**src/rtl/ntt_pkg.sv**
```systemverilog
// ntt_pkg: shared definitions for the NTT read-address generator.
//   - state_e         : controller FSM states
//   - MAX_LOG_N       : widest supported log2(N), sizes the parity helper
//   - calc_n/calc_aw  : derive N and the per-bank address width from LOG_N
//   - parity          : XOR-reduction used to pick the memory bank of an index
package ntt_pkg;

  typedef enum logic [1:0] {
    ST_IDLE,
    ST_RUN,
    ST_DRAIN,
    ST_DONE
  } state_e;

  localparam int MAX_LOG_N = 16;

  function automatic int calc_n(input int log_n);
    return 1 << log_n;
  endfunction

  // Each of the two banks holds N/2 words.
  function automatic int calc_aw(input int log_n);
    return log_n - 1;
  endfunction

  function automatic logic parity(input logic [MAX_LOG_N-1:0] x);
    return ^x;
  endfunction

endpackage

```
**src/rtl/ntt_bank_map.sv**
```systemverilog
// ntt_bank_map: combinational mapping of a butterfly's operand indices onto
// the two coefficient banks.
//   i_j, i_k : butterfly operand indices (LOG_N bits)
//   o_addr0  : address of whichever operand lives in bank 0
//   o_addr1  : address of the other operand (bank 1)
//   o_swap   : 1 when the upper operand (j) lives in bank 1
module ntt_bank_map
  import ntt_pkg::*;
#(
  parameter int LOG_N = 12
) (
  input  logic [LOG_N-1:0] i_j,
  input  logic [LOG_N-1:0] i_k,
  output logic [LOG_N-2:0] o_addr0,
  output logic [LOG_N-2:0] o_addr1,
  output logic             o_swap
);

  localparam int AW = calc_aw(LOG_N);

  // j and k differ in exactly one bit, so they always land in opposite banks.
  always_comb begin
    o_swap  = parity(MAX_LOG_N'(i_j));
    o_addr0 = AW'(i_j >> 1);
    o_addr1 = AW'(i_k >> 1);
    if (o_swap) begin
      o_addr0 = AW'(i_k >> 1);
      o_addr1 = AW'(i_j >> 1);
    end
  end

endmodule

```
**src/rtl/ntt_rd_addr_gen.sv**
```systemverilog
// ntt_rd_addr_gen: read-address sequencer for an in-place NTT/INTT over a
// two-bank coefficient memory.
//   clk, rst_n         : clock, asynchronous active-low reset
//   i_start, i_intt    : start request and transform select (latched at start)
//   i_ready            : downstream accepts the current butterfly
//   o_valid            : butterfly outputs are valid (RUN only)
//   o_rd_addr0/1       : bank 0 / bank 1 read addresses
//   o_alu_inout_swap   : upper operand resides in bank 1
//   o_tw_addr          : twiddle ROM address
//   o_busy, o_done     : transform in progress / one-cycle completion pulse
module ntt_rd_addr_gen
  import ntt_pkg::*;
#(
  parameter int LOG_N        = 12,
  parameter int DRAIN_CYCLES = 8
) (
  input  logic             clk,
  input  logic             rst_n,
  input  logic             i_start,
  input  logic             i_intt,
  input  logic             i_ready,
  output logic             o_valid,
  output logic [LOG_N-2:0] o_rd_addr0,
  output logic [LOG_N-2:0] o_rd_addr1,
  output logic             o_alu_inout_swap,
  output logic [LOG_N-1:0] o_tw_addr,
  output logic             o_busy,
  output logic             o_done
);

  localparam int AW     = calc_aw(LOG_N);
  localparam int N      = calc_n(LOG_N);
  localparam int HALF_N = N / 2;
  localparam int SW     = $clog2(LOG_N + 1);
  localparam int DW     = (DRAIN_CYCLES > 1) ? $clog2(DRAIN_CYCLES) : 1;

  state_e          state_q, state_d;
  logic [AW-1:0]   b_q, b_d;
  logic [SW-1:0]   stage_q, stage_d;
  logic [DW-1:0]   drain_q, drain_d;
  logic            intt_q, intt_d;

  logic            valid_q, valid_d;
  logic            busy_q, busy_d;
  logic            done_q, done_d;
  logic            swap_q, swap_d;
  logic [AW-1:0]   addr0_q, addr0_d;
  logic [AW-1:0]   addr1_q, addr1_d;
  logic [LOG_N-1:0] tw_q, tw_d;

  logic [SW-1:0]    s;
  logic [LOG_N-1:0] b_ext, half_v, j, k;
  logic [AW-1:0]    map_addr0, map_addr1;
  logic             map_swap;
  logic             accept;

  assign accept = valid_q & i_ready;

  always_comb begin
    state_d = state_q;
    b_d     = b_q;
    stage_d = stage_q;
    drain_d = drain_q;
    intt_d  = intt_q;
    unique case (state_q)
      ST_IDLE: begin
        if (i_start) begin
          state_d = ST_RUN;
          intt_d  = i_intt;
          b_d     = '0;
          stage_d = '0;
        end
      end
      ST_RUN: begin
        if (accept) begin
          if (b_q == AW'(HALF_N - 1)) begin
            b_d     = '0;
            drain_d = '0;
            state_d = ST_DRAIN;
          end else begin
            b_d = b_q + AW'(1);
          end
        end
      end
      ST_DRAIN: begin
        if (drain_q == DW'(DRAIN_CYCLES - 1)) begin
          drain_d = '0;
          if (stage_q == SW'(LOG_N - 1)) begin
            stage_d = '0;
            state_d = ST_DONE;
          end else begin
            stage_d = stage_q + SW'(1);
            state_d = ST_RUN;
          end
        end else begin
          drain_d = drain_q + DW'(1);
        end
      end
      ST_DONE: begin
        state_d = ST_IDLE;
      end
      default: state_d = ST_IDLE;
    endcase
  end

  // Outputs are computed from the next state so the registered outputs line
  // up with the state they describe; a stall leaves b_d unchanged, so they hold.
  always_comb begin
    s      = intt_d ? stage_d : (SW'(LOG_N - 1) - stage_d);
    b_ext  = {1'b0, b_d};
    half_v = LOG_N'(1) << s;
    j      = ((b_ext >> s) << (s + SW'(1))) | (b_ext & (half_v - LOG_N'(1)));
    k      = j | half_v;
  end

  ntt_bank_map #(
    .LOG_N (LOG_N)
  ) u_bank_map (
    .i_j     (j),
    .i_k     (k),
    .o_addr0 (map_addr0),
    .o_addr1 (map_addr1),
    .o_swap  (map_swap)
  );

  always_comb begin
    valid_d = (state_d == ST_RUN);
    busy_d  = (state_d != ST_IDLE);
    done_d  = (state_d == ST_DONE);
    swap_d  = 1'b0;
    addr0_d = '0;
    addr1_d = '0;
    tw_d    = '0;
    if (valid_d) begin
      swap_d  = map_swap;
      addr0_d = map_addr0;
      addr1_d = map_addr1;
      // N/(2*half) selects the stage's twiddle block, j>>(s+1) the group.
      tw_d    = (LOG_N'(HALF_N) >> s) + (j >> (s + SW'(1)));
    end
  end

  always_ff @(posedge clk or negedge rst_n) begin
    if (!rst_n) begin
      state_q <= ST_IDLE;
      b_q     <= '0;
      stage_q <= '0;
      drain_q <= '0;
      intt_q  <= 1'b0;
      valid_q <= 1'b0;
      busy_q  <= 1'b0;
      done_q  <= 1'b0;
      swap_q  <= 1'b0;
      addr0_q <= '0;
      addr1_q <= '0;
      tw_q    <= '0;
    end else begin
      state_q <= state_d;
      b_q     <= b_d;
      stage_q <= stage_d;
      drain_q <= drain_d;
      intt_q  <= intt_d;
      valid_q <= valid_d;
      busy_q  <= busy_d;
      done_q  <= done_d;
      swap_q  <= swap_d;
      addr0_q <= addr0_d;
      addr1_q <= addr1_d;
      tw_q    <= tw_d;
    end
  end

  assign o_valid          = valid_q;
  assign o_busy           = busy_q;
  assign o_done           = done_q;
  assign o_alu_inout_swap = swap_q;
  assign o_rd_addr0       = addr0_q;
  assign o_rd_addr1       = addr1_q;
  assign o_tw_addr        = tw_q;

endmodule

```
**config.mk**
```make
export PLATFORM = ihp-sg13g2
export DESIGN_NAME = ntt_rd_addr_gen
export DESIGN_NICKNAME = d
export VERILOG_FILES = /design/src/rtl/ntt_pkg.sv /design/src/rtl/ntt_bank_map.sv /design/src/rtl/ntt_rd_addr_gen.sv
export SDC_FILE = /design/constraint.sdc
export NUM_CORES = 1
export LEC_CHECK = 0
export BUFFER_PORTS_ARGS = -buffer_cell sg13g2_buf_2
export CAP_MARGIN = 20
export CORE_MARGIN = 20
export CORE_UTILIZATION = 50
export DETAILED_ROUTE_END_ITERATION = 16
export PLACE_DENSITY = 0.67
export SLEW_MARGIN = 20
export SYNTH_ARGS = -nofsm -noshare
export SYNTH_HDL_FRONTEND = slang
export SYNTH_HIERARCHICAL = 1
export SYNTH_SLANG_ARGS = --single-unit
```
**constraint.sdc**
```tcl
create_clock -name clk -period 3.55 [get_ports clk]
set_clock_uncertainty 0.2 [all_clocks]
set_input_delay 0.355 -clock clk [delete_from_list [all_inputs] [get_ports clk]]
set_output_delay 0.355 -clock clk [all_outputs]
set_load 0.1 [all_outputs]
```
==> out/results.ini, run 1 <==
[run_status]
status=finished, violations left
violations=fanout limit

[yosys]
yosysWarningCount=4
synthCells=619
syn_avg_cell_area_um2=14.1
syn_area_um2=8730
syn_nets=624

[placement]
gp_congestion=0.568
dpl_cell_area_um2=9230
dp_cells=694
pre_cts_ws_ns=-0.0242
hpwl_um=16300
port-buffer-count=42

[cts]
cts.root.buffer_cell=buf_4
cts_max_path_buffers=2
cts_buffers=17
clk_pin_slew_worst_paths_ns=0.03
htreeDepth=4
cts.sinks=59
clock_latency_ns=0.33
cts_tree=done
hold_buffers=0

[cells_and_area]
final_util=0.595
n_fill_cell=964
drive_gt1_frac=0.140
fin_cells=758
final_common_cell=buf_1
final_cell_mix=117 x buf_1, 58 x nand2_1, 57 x dfrbpq_1
nets=760
synthToLayoutAreaGrowth_pct=15.2
n_antenna_cell=0
fin_area_um2=10100

[route]
vias_per_cell=6.83
drtIter0Drc=395
wire_per_inst_um=28.1
drc=0
drt_first_pass_iters=4
routed_wl_um=21300
vias=5178
final_antenna_net_count=0

[power]
peakVddDrop_v=0.00788
cellLeakagePower_nw=477
power_density_nw_per_um2=571
power_mw=5.74

[setup_path]
start_kind=flip-flop
path_cells=buf_1 > nand2b_1 > o21ai_1 > and2_2 > inv_2 > buf_2 > nand3b_1 > a221oi_1 > a22oi_1 > nand3_1 > buf_1 > buf_1 > nand4_1 > o21ai_1 > nand3b_1 > xnor2_1 > xnor2_1 > xnor2_1 > buf_8 > buf_2 > mux2_1 > and2_1
required_ns=3.57
cp_slowest_cell=a221oi_1
critPathArrivalTime_ns=3.49
crit_type=reg2reg
end_kind=flip-flop
cp_max_fo=8
slowest_delay_ns=0.28

[timing]
fin_crit_sh=0.978
min_period_ns=3.47
drv_fanout=1
setup_ws_ns=0.0792
max_freq_ghz=0.288
setup_viol=0
drv_slew=0
hold_violations=0
relSlewSlack=0.861
holdWs_ns=0.0332
tightest_slew_ns=0.350
fin_tns_setup_ns=0

[global_routing]
grt_pass1_wl_um=32200
grt_usage=0.0953
antenna_found_initial=0
grt-ovfl-total=0
grt_max_degree=17
first_global_vias=4880

[floorplan]
die_area_um2=29600
start_util=0.516
rows=34
coreArea_um2=16900
taps=0
dieWidth_um=172
die_h_um=172
ioPinCount=43

[min_path]
hold_path.class=in2async

[job]
cap_violations=0

path summary, 6_finish.rpt:
check | slack, ns | startpoint | depth (start not counted) | to
setup / recovery | 0.08 | state_q[1]$_DFF_PN0_ | 22 | o_rd_addr1[9]$_DFF_PN0_
hold / removal | 0.03 | rst_n | 1 | o_rd_addr0[0]$_DFF_PN0_
hold reg to reg | 0.14 | drain_q[0]$_DFFE_PN0P_ | 1 | drain_q[0]$_DFFE_PN0P_
setup reg to reg | 0.08 | state_q[1]$_DFF_PN0_ | 22 | o_rd_addr1[9]$_DFF_PN0_
min in group clk | 0.14 | drain_q[0]$_DFFE_PN0P_ | 1 | drain_q[0]$_DFFE_PN0P_
max in group asynchronous | 2.36 | rst_n | 4 | stage_q[0]$_DFF_PN0_
metal layers:
metal,global-route usage,part of all wire,up-vias,wire (um)
Metal1,-,-,2495,-
Metal2,0.234,0.48,2384,10200
Metal3,0.156,0.45,286,9630
Metal4,0,0.067,13,1420
Metal5,0,0.0039,-,83
layout make-up:
cell class,count,area (um2),share of cell area
Clock buffer,17,392,0.0390
Clock inverter,5,27.2,0.00271
Timing Repair Buffer,177,1460,0.145
Multi-Input combinational cell,473,5130,0.510
Inverter,27,154,0.0153
Sequential cell,59,2890,0.288
sequential cells by signal, summed over array words and instances (netlist names), 2 cells and up:
signal	flops
b_q	11
drain_q	3
o_rd_addr0	11
o_rd_addr1	11
o_tw_addr	12
stage_q	4
state_q	2
worst max-delay path: cells and delay by family, from the launching register on:
family	cells	cell delay (ns)
simple gates	7	0.84
buf+inv	7	0.81
compound gates	4	0.63
xor+xnor	3	0.43
flops	1	0.24
mux	1	0.19
power breakdown:
part           total [mW]  switching (mW)  internal (mW)
Clock               0.539           0.195          0.343
Combinational        3.90            1.96           1.94
Sequential           1.30          0.0420           1.25
Total                5.74            2.20           3.54
repair_timing:
action,CTS,global route
hold endpoints to repair,0,0
gates resized for setup,0,20
setup buffers,1,41
pin swaps,1,21
endpoints found under the setup margin,13,23
gates cloned,0,0
Note: power is estimated with default switching activity, not from simulation.
==> inputs of run 2 (changes only) <==
- CORE_UTILIZATION: 50 -> 45
- PLACE_DENSITY: 0.67 -> 0.61
- clock period: 3.55 -> 4.3 ns (I/O delays scaled with it)
==> run 2 against run 1 <==
  * The run still ends with fanout limit unresolved
  * Setup slack improved by 0.32 ns
  * Combinational power fell by 25%
  * Clock power rose by 43%
  * Fmax fell by 11%
  * Flip-flop and latch count did not move
  * Design area fell by 2.5%
  * Critical path type unchanged
==> out/results.ini, run 2 (synthesis results as in run 1) <==
[run_status]
status=finished, violations left
violations=fanout limit

[global_routing]
grt_pass1_wl_um=31700
antenna_found_initial=0
grt-ovfl-total=0
first_global_vias=4784
grt_usage=0.0868
grt_max_degree=17

[placement]
pre_cts_ws_ns=0.282
hpwl_um=16000
port-buffer-count=42
gp_congestion=0.534

[floorplan]
taps=0
rows=36
die_area_um2=32100
die_h_um=179
coreArea_um2=18900
dieWidth_um=179
ioPinCount=43
start_util=0.462

[route]
vias=4915
drc=0
wire_per_inst_um=29.4
drt_first_pass_iters=4
final_antenna_net_count=0
routed_wl_um=20400
drtIter0Drc=367
vias_per_cell=7.09

[setup_path]
start_kind=flip-flop
setup.worst_path.end=o_rd_addr0[10]$_DFF_PN0_
reg2reg_to=o_rd_addr0[10]$_DFF_PN0_
r2r_cells=21
startpoint=state_q[0]$_DFF_PN0_
required_ns=4.28
crit_type=reg2reg
worstReg2RegStart=state_q[0]$_DFF_PN0_
regToRegSetupSlack_ns=0.40
cp_max_fo=8
end_kind=flip-flop
critPathArrivalTime_ns=3.88

[timing]
holdWs_ns=0.139
tightest_slew_ns=0.467
drv_fanout=1
fin_tns_setup_ns=0
fin_crit_sh=0.908
drv_slew=0
rsz0062_at_grt=no
min_period_ns=3.90
max_freq_ghz=0.256
relSlewSlack=0.814
setup_viol=0
hold_violations=0
setup_ws_ns=0.396

[cts]
clk_pin_slew_worst_paths_ns=0.03
cts_buffers=17
clock_latency_ns=0.29
cts.sinks=59
cts_setup_buffers=0
cts.root.buffer_cell=buf_8
cts_max_path_buffers=2
htreeDepth=4
cts_tree=done
hold_buffers=0
post_cts_resized=0

[cells_and_area]
nets=695
synthToLayoutAreaGrowth_pct=12.3
final_util=0.519
final_cell_mix=68 x buf_1, 59 x nand2_1, 59 x dfrbpq_1
drive_gt1_frac=0.110
largest_reg_flops=12
final_common_cell=buf_1
n_antenna_cell=0

[power]
power_mw=4.79
power_density_nw_per_um2=488
cellLeakagePower_nw=620
peakVddDrop_v=0.00806

[min_path]
hold_path.class=in2async

[job]
cap_violations=0

-- run 2: cell count changes in the layout (fill, tap and decap cells not counted), moves of 3 or more --
cell,delta
buf_4,-3
buf_8,-18
buf_1,-49
buf_16,+16
buf_2,-11
-- run 2: worst min path at each step --
stage	from	end	slack, ns	depth (start not counted)
after floorplan	drain_q[2]$_DFFE_PN0P_	drain_q[2]$_DFFE_PN0P_	0.1	2
after global placement	drain_q[2]$_DFFE_PN0P_	drain_q[2]$_DFFE_PN0P_	0.12	2
after detailed placement	drain_q[2]$_DFFE_PN0P_	drain_q[2]$_DFFE_PN0P_	0.13	2
after CTS	rst_n	o_rd_addr0[1]$_DFF_PN0_	0.12	1
after global routing	rst_n	o_rd_addr0[1]$_DFF_PN0_	0.11	1
final	rst_n	o_alu_inout_swap$_DFF_PN0_	0.14	1
-- run 2: worst max-delay path: stages, from the launching register on --
cell and delay [ns]:
dfrbpq_1 0.24, buf_1 0.17, inv_1 0.15, nand3_1 0.14
and2_1 0.18, buf_1 0.15, inv_2 0.07, buf_1 0.17
xnor2_1 0.20, mux2_1 0.21, a22oi_1 0.18, a21oi_1 0.17
a221oi_1 0.28, nand2_1 0.22, xnor2_1 0.13, xnor2_1 0.12
xnor2_1 0.12, xnor2_1 0.18, buf_1 0.12, buf_1 0.13
mux2_2 0.20, and2_1 0.07
-- run 2: layout make-up --
cell class / count / area (um2)
Fill cell: 1110 / 9070
Multi-Input combinational cell: 473 / 5080
Sequential cell: 59 / 2890
Timing Repair Buffer: 112 / 904
Clock buffer: 17 / 749
Inverter: 27 / 152
Clock inverter: 5 / 27.2
-- run 2: power breakdown --
part / total [mW] / internal (mW) / switching, mW
Clock: 0.771 / 0.559 / 0.212
Combinational: 2.94 / 1.40 / 1.54
Sequential: 1.07 / 1.03 / 0.0370
-- run 2: per-stage QoR --
step	cell area [um2]	cells
after floorplan	8730	619
after global placement	8960	663
after detailed placement	8960	663
after CTS	9730	685
after global routing	9810	693
final	9810	693
-- run 2: routing by layer --
layer	part of all wire	wire [um]	vias to the layer above	global-route usage
Metal4	0.060	1230	11	0
Metal5	0.0041	83	-	0
Metal1	-	-	2359	-
Metal2	0.47	9560	2315	0.214
Metal3	0.47	9510	230	0.141
==> inputs of run 3 (changes only) <==
- ABC_CLOCK_PERIOD_IN_PS: not set -> 4300
- HOLD_SLACK_MARGIN: not set -> 0.02
- REMOVE_ABC_BUFFERS: not set -> 1
==> run 3 against run 2 <==
  * The run still ends with fanout limit unresolved
  * Clock power about the same
  * Flip-flop and latch count unchanged
  * Die area unchanged
  * Largest cell class unchanged
  * Design area about the same
  * Critical endpoint is now o_rd_addr1[0]$_DFF_PN0_
  * First-iteration DRC count down 15%
  * Setup slack better by 0.0055 ns
  * Non-clock buffer count unchanged
  * Critical path type unchanged
  * Global-route usage up 0.24 points
  * Sequential power about the same
  * Utilization about the same
==> out/results.ini, run 3 (synthesis results as in run 1) <==
[setup_path]
regToRegSetupSlack_ns=0.40
slowest_delay_ns=0.29
reg2reg_to=o_rd_addr1[0]$_DFF_PN0_
end_kind=flip-flop
cp_max_fo=8
start_kind=flip-flop
worstReg2RegStart=state_q[1]$_DFF_PN0_
critPathArrivalTime_ns=3.87
path_common_cell=xnor2_1
r2r_cells=20
path_cells=buf_1 > nand2b_1 > o21ai_1 > and2_1 > inv_2 > xnor2_1 > buf_1 > mux2_1 > a22oi_1 > nand3_1 > nand2_2 > o21ai_1 > nand3b_1 > xnor2_1 > xnor2_1 > xnor2_1 > buf_2 > buf_2 > mux2_1 > and2_1
required_ns=4.27
startpoint=state_q[1]$_DFF_PN0_
path_buf_inv=5
cp_top_family=simple AND/OR/NAND/NOR gates
crit_type=reg2reg
cp_slowest_cell=nand3b_1

[route]
vias=4842
drt_first_pass_iters=5
drc=0
routed_wl_um=20700
vias_per_cell=6.99
final_antenna_net_count=0
wire_per_inst_um=29.8
drtIter0Drc=313

[placement]
hpwl_um=16200
gp_congestion=0.517
port-buffer-count=42
dpl_cell_area_um2=9020

[floorplan]
die_h_um=179
die_area_um2=32100
coreArea_um2=18900
dieWidth_um=179
start_util=0.462
taps=0
rows=36
ioPinCount=43

[min_path]
hold_path.class=reg2reg
holdPathStages=2
min_from=drain_q[2]$_DFFE_PN0P_
min_to=drain_q[2]$_DFFE_PN0P_

[cts]
cts_tree=done
clock_latency_ns=0.29
cts.root.buffer_cell=buf_8
cts.sinks=59
clk_pin_slew_worst_paths_ns=0.03
hold_buffers=0
cts_max_path_buffers=2
cts_buffers=17
htreeDepth=4
cts_setup_buffers=0
post_cts_resized=0

[cells_and_area]
final_common_cell=buf_1
fin_area_um2=9800
largest_reg_flops=12
drive_gt1_frac=0.114
nets=695
synthToLayoutAreaGrowth_pct=12.3
n_antenna_cell=0
multi_input_area_um2=5080
n_fill_cell=1120
seq_area_um2=2890
final_cell_mix=65 x buf_1, 59 x nand2_1, 59 x dfrbpq_1

[timing]
drv_fanout=1
drv_slew=0
relSlewSlack=0.845
setup_viol=0
tightest_slew_ns=0.390
hold_violations=0
fin_tns_setup_ns=0
rsz0062_at_grt=no
min_period_ns=3.90
fin_crit_sh=0.907
max_freq_ghz=0.257

[global_routing]
grt_usage=0.0892
grt-ovfl-total=0
grt_pass1_wl_um=32600
antenna_found_initial=0
grt_max_degree=17
first_global_vias=4827

[job]
cap_violations=0

[power]
power_density_nw_per_um2=495
peakVddDrop_v=0.0237
cellLeakagePower_nw=618

[run_status]
status=finished, violations left
violations=fanout limit

-- run 3: cell count changes in the layout (fill, tap and decap cells not counted) --
cell | before | now
buf_2 | 42 | 47
buf_1 | 68 | 65
buf_4 | 2 | 0
-- run 3: metal layers --
metal / wire length (um) / track usage / up-vias
Metal3: 9410 / 0.149 / 244
Metal1: - / - / 2362
Metal4: 1340 / 0.00271 / 13
Metal2: 9790 / 0.212 / 2223
Metal5: 132 / 0 / -
-- run 3: how the worst max path moves through the flow --
stage                                           to  slack, ns  cells past startpoint
final                      o_rd_addr1[0]$_DFF_PN0_       0.40                     20
after global routing       o_rd_addr0[0]$_DFF_PN0_       0.17                     19
after floorplan           o_rd_addr0[10]$_DFF_PN0_      -0.14                     15
after CTS                  o_rd_addr0[0]$_DFF_PN0_       0.48                     20
after global placement     o_rd_addr1[1]$_DFF_PN0_       0.47                     20
after detailed placement   o_rd_addr0[9]$_DFF_PN0_       0.38                     20
-- run 3: layout make-up --
class | count | share of cell area
clock inverters | 5 | 0.00278
repair buffers | 112 | 0.0916
inverters | 27 | 0.0156
multi-input cells | 473 | 0.519
flip-flops and latches | 59 | 0.295
clock buffers | 17 | 0.0765
-- run 3: worst reg2reg max path, stage by stage (launching register included) --
cell	delay (ns)
dfrbpq_1	0.21
buf_1	0.13
nand2b_1	0.16
o21ai_1	0.14
and2_1	0.20
inv_2	0.12
xnor2_1	0.26
buf_1	0.23
mux2_1	0.20
a22oi_1	0.19
nand3_1	0.25
nand2_2	0.13
o21ai_1	0.08
nand3b_1	0.29
xnor2_1	0.18
xnor2_1	0.12
xnor2_1	0.12
buf_2	0.14
buf_2	0.16
mux2_1	0.19
and2_1	0.08
-- run 3: where the power goes --
| part | internal, mW | switching [mW] | total (mW) |
|---|---|---|---|
| sequential | 1.03 | 0.0380 | 1.07 |
| combinational | 1.41 | 1.60 | 3.01 |
| clock | 0.559 | 0.210 | 0.769 |
-- run 3: stage by stage --
| step | std cells | hold WS (ns) | utilization | setup WS, ns | power (mW) |
|---|---|---|---|---|---|
| final | 693 | 0.136 | 0.519 | 0.402 | 4.85 |
| after detailed placement | 671 | 0.126 | 0.478 | 0.375 | 4.03 |
| after floorplan | 559 | 0.0998 | - | -0.140 | 3.04 |
| after CTS | 693 | 0.135 | 0.519 | 0.478 | 4.85 |
| after global placement | 671 | 0.119 | 0.478 | 0.466 | 3.99 |
| after global routing | 693 | 0.120 | 0.519 | 0.169 | 5.12 |
